[src/rtl/fu_arith_rsv_station.sv]
// fu_arith_rsv_station: data-capturing reservation station for the integer arithmetic FU, oldest-ready issue.
// Define RS_ISSUE_BYPASS_EN to let a ready dispatch skip the station when nothing else is eligible.
module fu_arith_rsv_station #(
  parameter int DEPTH = 4,
  parameter int PRN_W = 7,
  parameter int ID_W  = 6,
  parameter int NWAKE = 2
) (
  input  logic                          clk,
  input  logic                          rst_n,
  input  logic                          flush,
  input  logic                          disp_valid,
  output logic                          disp_ready,
  input  logic [31:0]                   disp_inst,
  input  logic [ID_W-1:0]               disp_inst_id,
  input  logic [PRN_W-1:0]              disp_out_prn,
  input  logic [1:0][PRN_W-1:0]         disp_src_prn,
  input  logic [1:0]                    disp_src_rdy,
  input  logic [1:0][63:0]              disp_src_data,
  input  logic [NWAKE-1:0]              wk_valid,
  input  logic [NWAKE-1:0][PRN_W-1:0]   wk_prn,
  input  logic [NWAKE-1:0][63:0]        wk_data,
  input  logic                          fu_ready,
  output logic                          iss_valid,
  output logic [31:0]                   iss_inst,
  output logic [1:0][63:0]              iss_op,
  output logic [PRN_W-1:0]              iss_out_prn,
  output logic [ID_W-1:0]               iss_inst_id,
  output logic [$clog2(DEPTH):0]        occupancy
);
  localparam int IW = $clog2(DEPTH);
  localparam int CW = IW + 1;
  typedef struct packed {
    logic [31:0]          inst;
    logic [ID_W-1:0]      id;
    logic [PRN_W-1:0]     out;
    logic [1:0][PRN_W-1:0] prn;
    logic [1:0]           rdy;
    logic [1:0][63:0]     data;
  } ent_t;
  ent_t                       ent_q [DEPTH];
  ent_t                       ent_d [DEPTH];
  ent_t                       disp_e;
  logic [DEPTH-1:0]           val_q, val_d, elig, grant;
  logic [DEPTH-1:0][DEPTH-1:0] age_q, age_d;
  logic [CW-1:0]              occ_q, occ_d;
  logic [IW-1:0]              sel_idx, free_idx;
  logic                       disp_fire, iss_fire, alloc, byp;
  logic                       iss_valid_q, iss_valid_d;
  logic [31:0]                iss_inst_q, iss_inst_d;
  logic [1:0][63:0]           iss_op_q, iss_op_d;
  logic [PRN_W-1:0]           iss_out_q, iss_out_d;
  logic [ID_W-1:0]            iss_id_q, iss_id_d;
  // Lowest-index bus wins when several buses carry the same PRN.
  function automatic ent_t wake(input ent_t e);
    wake = e;
    for (int o = 0; o < 2; o++)
      for (int b = NWAKE - 1; b >= 0; b--)
        if (!e.rdy[o] && wk_valid[b] && wk_prn[b] == e.prn[o]) begin
          wake.rdy[o]  = 1'b1;
          wake.data[o] = wk_data[b];
        end
  endfunction
  assign disp_ready = (occ_q < CW'(DEPTH)) && !flush;
  always_comb begin
    disp_e    = wake({disp_inst, disp_inst_id, disp_out_prn, disp_src_prn, disp_src_rdy, disp_src_data});
    elig      = '0;
    grant     = '0;
    sel_idx   = '0;
    free_idx  = '0;
    for (int i = 0; i < DEPTH; i++) elig[i] = val_q[i] && (&ent_q[i].rdy);
    // age_q[i][j] set means entry i was dispatched before entry j.
    for (int i = 0; i < DEPTH; i++) begin
      grant[i] = elig[i];
      for (int j = 0; j < DEPTH; j++)
        if (j != i && elig[j] && !age_q[i][j]) grant[i] = 1'b0;
    end
    for (int i = 0; i < DEPTH; i++) if (grant[i]) sel_idx = IW'(i);
    for (int i = DEPTH - 1; i >= 0; i--) if (!val_q[i]) free_idx = IW'(i);
    disp_fire = disp_valid && disp_ready;
    iss_fire  = fu_ready && (|elig) && !flush;
`ifdef RS_ISSUE_BYPASS_EN
    byp       = disp_fire && (&disp_e.rdy) && !(|elig) && fu_ready;
`else
    byp       = 1'b0;
`endif
    alloc     = disp_fire && !byp;
    for (int i = 0; i < DEPTH; i++) ent_d[i] = wake(ent_q[i]);
    if (alloc) ent_d[free_idx] = disp_e;
    val_d = val_q;
    if (iss_fire) val_d[sel_idx] = 1'b0;
    if (alloc) val_d[free_idx] = 1'b1;
    if (flush) val_d = '0;
    age_d = age_q;
    if (alloc)
      for (int j = 0; j < DEPTH; j++) begin
        age_d[j][free_idx] = 1'b1;
        age_d[free_idx][j] = 1'b0;
      end
    occ_d       = flush ? '0 : occ_q + CW'(alloc) - CW'(iss_fire);
    iss_valid_d = iss_fire || byp;
    iss_inst_d  = iss_fire ? ent_q[sel_idx].inst : byp ? disp_e.inst : iss_inst_q;
    iss_op_d    = iss_fire ? ent_q[sel_idx].data : byp ? disp_e.data : iss_op_q;
    iss_out_d   = iss_fire ? ent_q[sel_idx].out  : byp ? disp_e.out  : iss_out_q;
    iss_id_d    = iss_fire ? ent_q[sel_idx].id   : byp ? disp_e.id   : iss_id_q;
  end
  always_ff @(posedge clk or negedge rst_n) begin
    if (!rst_n) begin
      for (int i = 0; i < DEPTH; i++) ent_q[i] <= '0;
      val_q       <= '0;
      age_q       <= '0;
      occ_q       <= '0;
      iss_valid_q <= 1'b0;
      iss_inst_q  <= '0;
      iss_op_q    <= '0;
      iss_out_q   <= '0;
      iss_id_q    <= '0;
    end else begin
      for (int i = 0; i < DEPTH; i++) ent_q[i] <= ent_d[i];
      val_q       <= val_d;
      age_q       <= age_d;
      occ_q       <= occ_d;
      iss_valid_q <= iss_valid_d;
      iss_inst_q  <= iss_inst_d;
      iss_op_q    <= iss_op_d;
      iss_out_q   <= iss_out_d;
      iss_id_q    <= iss_id_d;
    end
  end
  assign iss_valid   = iss_valid_q;
  assign iss_inst    = iss_inst_q;
  assign iss_op      = iss_op_q;
  assign iss_out_prn = iss_out_q;
  assign iss_inst_id = iss_id_q;
  assign occupancy   = occ_q;
endmodule

[config.mk]
export PLATFORM = ihp-sg13g2
export DESIGN_NAME = fu_arith_rsv_station
export DESIGN_NICKNAME = d
export VERILOG_FILES = /design/src/rtl/fu_arith_rsv_station.sv
export SDC_FILE = /design/constraint.sdc
export NUM_CORES = 2
export LEC_CHECK = 0
export BUFFER_PORTS_ARGS = -buffer_cell sg13g2_buf_2
export CORE_ASPECT_RATIO = 1.75
export CORE_MARGIN = 20
export CORE_UTILIZATION = 35
export CTS_CLUSTER_SIZE = 7
export DETAILED_ROUTE_END_ITERATION = 16
export PLACE_DENSITY = 0.62
export SYNTH_ARGS = -nofsm -noshare
export SYNTH_HDL_FRONTEND = slang
export SYNTH_SLANG_ARGS = --single-unit
[constraint.sdc]
create_clock -name clk -period 1.3 [get_ports clk]
set_input_delay 0.13 -clock clk [delete_from_list [all_inputs] [get_ports clk]]
set_output_delay 0.13 -clock clk [all_outputs]
set_load 0.01 [all_outputs]
==> metrics.csv <==
metric,value,unit
Unique masters post-synth,37,
Max Cap Viol,0,
vias in the first global route,54680,
P_int,81.50,mW
combinational power share,16.9,%
Inserted Diodes,0,
routability cong.,0.5596,
Worst EP arrival,1970,ps
"most common cell after layout, fill and taps aside",mux2_1,
via count,56640,
Die Wd,455.6,um
Final Hold Fails,0,
clk sink count,946,
Net Sw Frac,21.26,%
number of buffers created by CTS,177,
DR DRC count,0,
outcome,"complete, but fails checks",
pwr dens,721.7,nW/um^2
top cell type's share of synthesized area,43.81,%
CORE AREA,299800,um^2
"delay-heaviest family, CP",buffers and inverters,
final setup vio count,857,
post-synth top area cell,dfrbpq_1,
port bufs,515,
Synth Cell Area,105800,um^2
Buf/Inv on CP,6,
Gate Count Post-Synth,6003,
Pleak,11210,nW
slowest CP cell,nor4_2,
Seq pwr share,51.0,%
# IOs,516,
DP Wirelength,282600,um
CTS tree,done,
DRT antenna net count,0,
Mean Syn Cell Area,17.62,um^2
CP Class,register to register,
Clock Power Share,32.1,%
Worst path max stage delay,250,ps
final worst slack,-404.1,ps
clk buf depth,4,
initial core utilization,35.29,%
syn nets,6341,
final wirelength,352700,um
post-synthesis sequential area ratio,43.81,%
Synth-to-Final Area Change,35.60,%
worst path required time,1570,ps
most frequent cells in the layout,"1177 x mux2_1, 923 x dfrbpq_1, 866 x o21ai_1",
fin crit share,131.1,%
worst-margin pin slew,453.9,ps
pins over their fanout limit,0,
synth top area cells,"dfrbpq_1 44%, mux2_1 20%, o21ai_1 7.4%",
critical path capture point type,register,
worst path cell trace,xnor2_1 -> nand4_1 -> buf_2 -> nor4_2 -> buf_2 -> buf_16 -> buf_2 -> buf_8 -> buf_16 -> a21oi_2 -> o21ai_1 -> o21ai_1,
DRT iter0 DRCs,4849,
pins over their slew limit,0,
worst hold slack,117.1,ps
Die H,767.3,um
Synth Flop Type,dfrbpq_1,
nets,8176,
Root Buffer,buf_16,
htree depth,5,
most repeated library cell on the critical path,buf_2,
gr usage total,12.50,%
worst skew pair latency,400,ps
antenna violations before repair,4,
Yosys warnings,1,
vias per inst,7.201,
type of the worst min-delay path,input pin to register,
Switch Pwr,22.01,mW
GRT overflow,0,
row count,191,
Routed WL per cell,44.84,um
Setup Skew,14.57,ps
Seq cells post-synth,946,
first-pass GRT wire length,488300,um
fmax,586.8,MHz
well tap count,0,
clock slew at reported path FFs,30,ps
share of layout cells above drive strength 1,25.96,%
fin crit period,1704,ps
worst vdd ir,0.02264,V
drt first pass iters,5,
CP max FO,8,
Die ar.,349600,um^2
failing checks,negative setup slack,
RSZ-0062 raised after global routing,true,
Slew headroom,81.90,%
largest net degree at the start of global routing,9,
fin area,143400,um^2
placed inst area,125700,um^2
startpoint class of the critical path,register,
layer usage:
layer   vias up  part of all wire, %  wire (um)  track usage [%]
Metal1    25880                    -          -                -
Metal2    27430                   50     177100            31.85
Metal3     3258                   40     140700            17.78
Metal4       69                  9.7      34110            1.900
Metal5        -                 0.22        778          0.02407
logic make-up (layout without fill, tap and decap cells):
kind of cell | Yosys count | count (layout) | share of synthesized area (%)
mux | 1177 | 1177 | 20.19
buf+inv | 999 | 2861 | 8.516
flops | 946 | 946 | 43.81
simple gates | 1139 | 1139 | 10.29
compound gates | 1603 | 1603 | 15.29
xor+xnor | 139 | 139 | 1.907
power by group through the flow:
| stage | logic, mW | clock network, mW | registers, mW |
|---|---|---|---|
| floorplan | 9.26 | 0 | 52.2 |
| global placement | 16.4 | 0 | 52.8 |
| detailed placement | 16.7 | 0 | 53.0 |
| CTS | 17.3 | 33.2 | 52.7 |
| global route | 19.0 | 34.3 | 53.3 |
| finish | 17.5 | 33.3 | 52.8 |
through the flow:
| step | setup slack (ps) | setup TNS [ps] | cells | util, % | total power, mW |
|---|---|---|---|---|---|
| 2_1_floorplan | -30.63 | -3392 | 6003 | - | 61.50 |
| 3_3_place_gp | -992.5 | -451130 | 7378 | 41.91 | 69.11 |
| 3_5_place_dp | -973.6 | -461200 | 7390 | 41.94 | 69.62 |
| 4_1_cts | -416.6 | -193310 | 7794 | 46.63 | 103.2 |
| 5_1_grt | -561.2 | -269120 | 7865 | 47.85 | 106.6 |
| 6_report | -404.1 | -178100 | 7865 | 47.85 | 103.5 |
worst reg2reg max path, stage by stage, from the launching register on:
cell      delay (ps)
dfrbpq_2         190
xnor2_1          170
nand4_1          120
buf_2            120
nor4_2           250
buf_2            210
buf_16           100
buf_2             80
buf_8             70
buf_16            70
a21oi_2           50
o21ai_1           60
o21ai_1           80
state kept, by name, indices dropped and copies added (netlist names):
name,cells
iss_inst,32
iss_op,128
occupancy,3
iss_out_prn,7
ent_q,756
iss_valid,1
val_q,4
age_q,9
iss_inst_id,6
cells in the mapped netlist, types with 120 or more instances:
master	number
nor3_1	120
o21ai_1	866
and4_1	129
dfrbpq_1	946
a22oi_1	198
nand2_1	307
buf_1	281
inv_1	279
nor2_1	124
a221oi_1	130
mux2_1	1177
buf_2	281
a21oi_1	281
final cells by class:
class                      instances  area (um^2)
clock buffer                     205         9184
clock inverter                     1        5.443
fill                           16650       156300
inverter                         281         1540
multi-input combinational       4058        51310
sequential                       946        46390
timing repair buffer            2374        35020
path summary, 6_finish.rpt:
kind,from,cells after the start,endpoint,slack [ps]
worst max-delay path,ent_q[320],12,ent_q[190],-400
worst min-delay path,disp_src_data[54],4,ent_q[432],120
worst max register to register,ent_q[320],12,ent_q[190],-400
worst min register to register,iss_inst[4],2,iss_inst[4],280
max in group asynchronous,rst_n,5,ent_q[672],550
min in group asynchronous,rst_n,3,ent_q[60],230
repair_timing:
item,in CTS,in global routing
resized for setup,221,298
pin swaps,139,123
hold endpoints to repair,468,9
hold buffers,155,7
endpoints found under the setup margin,903,926
setup buffers,44,70
No activity file was read; power rests on OpenSTA's default activity.
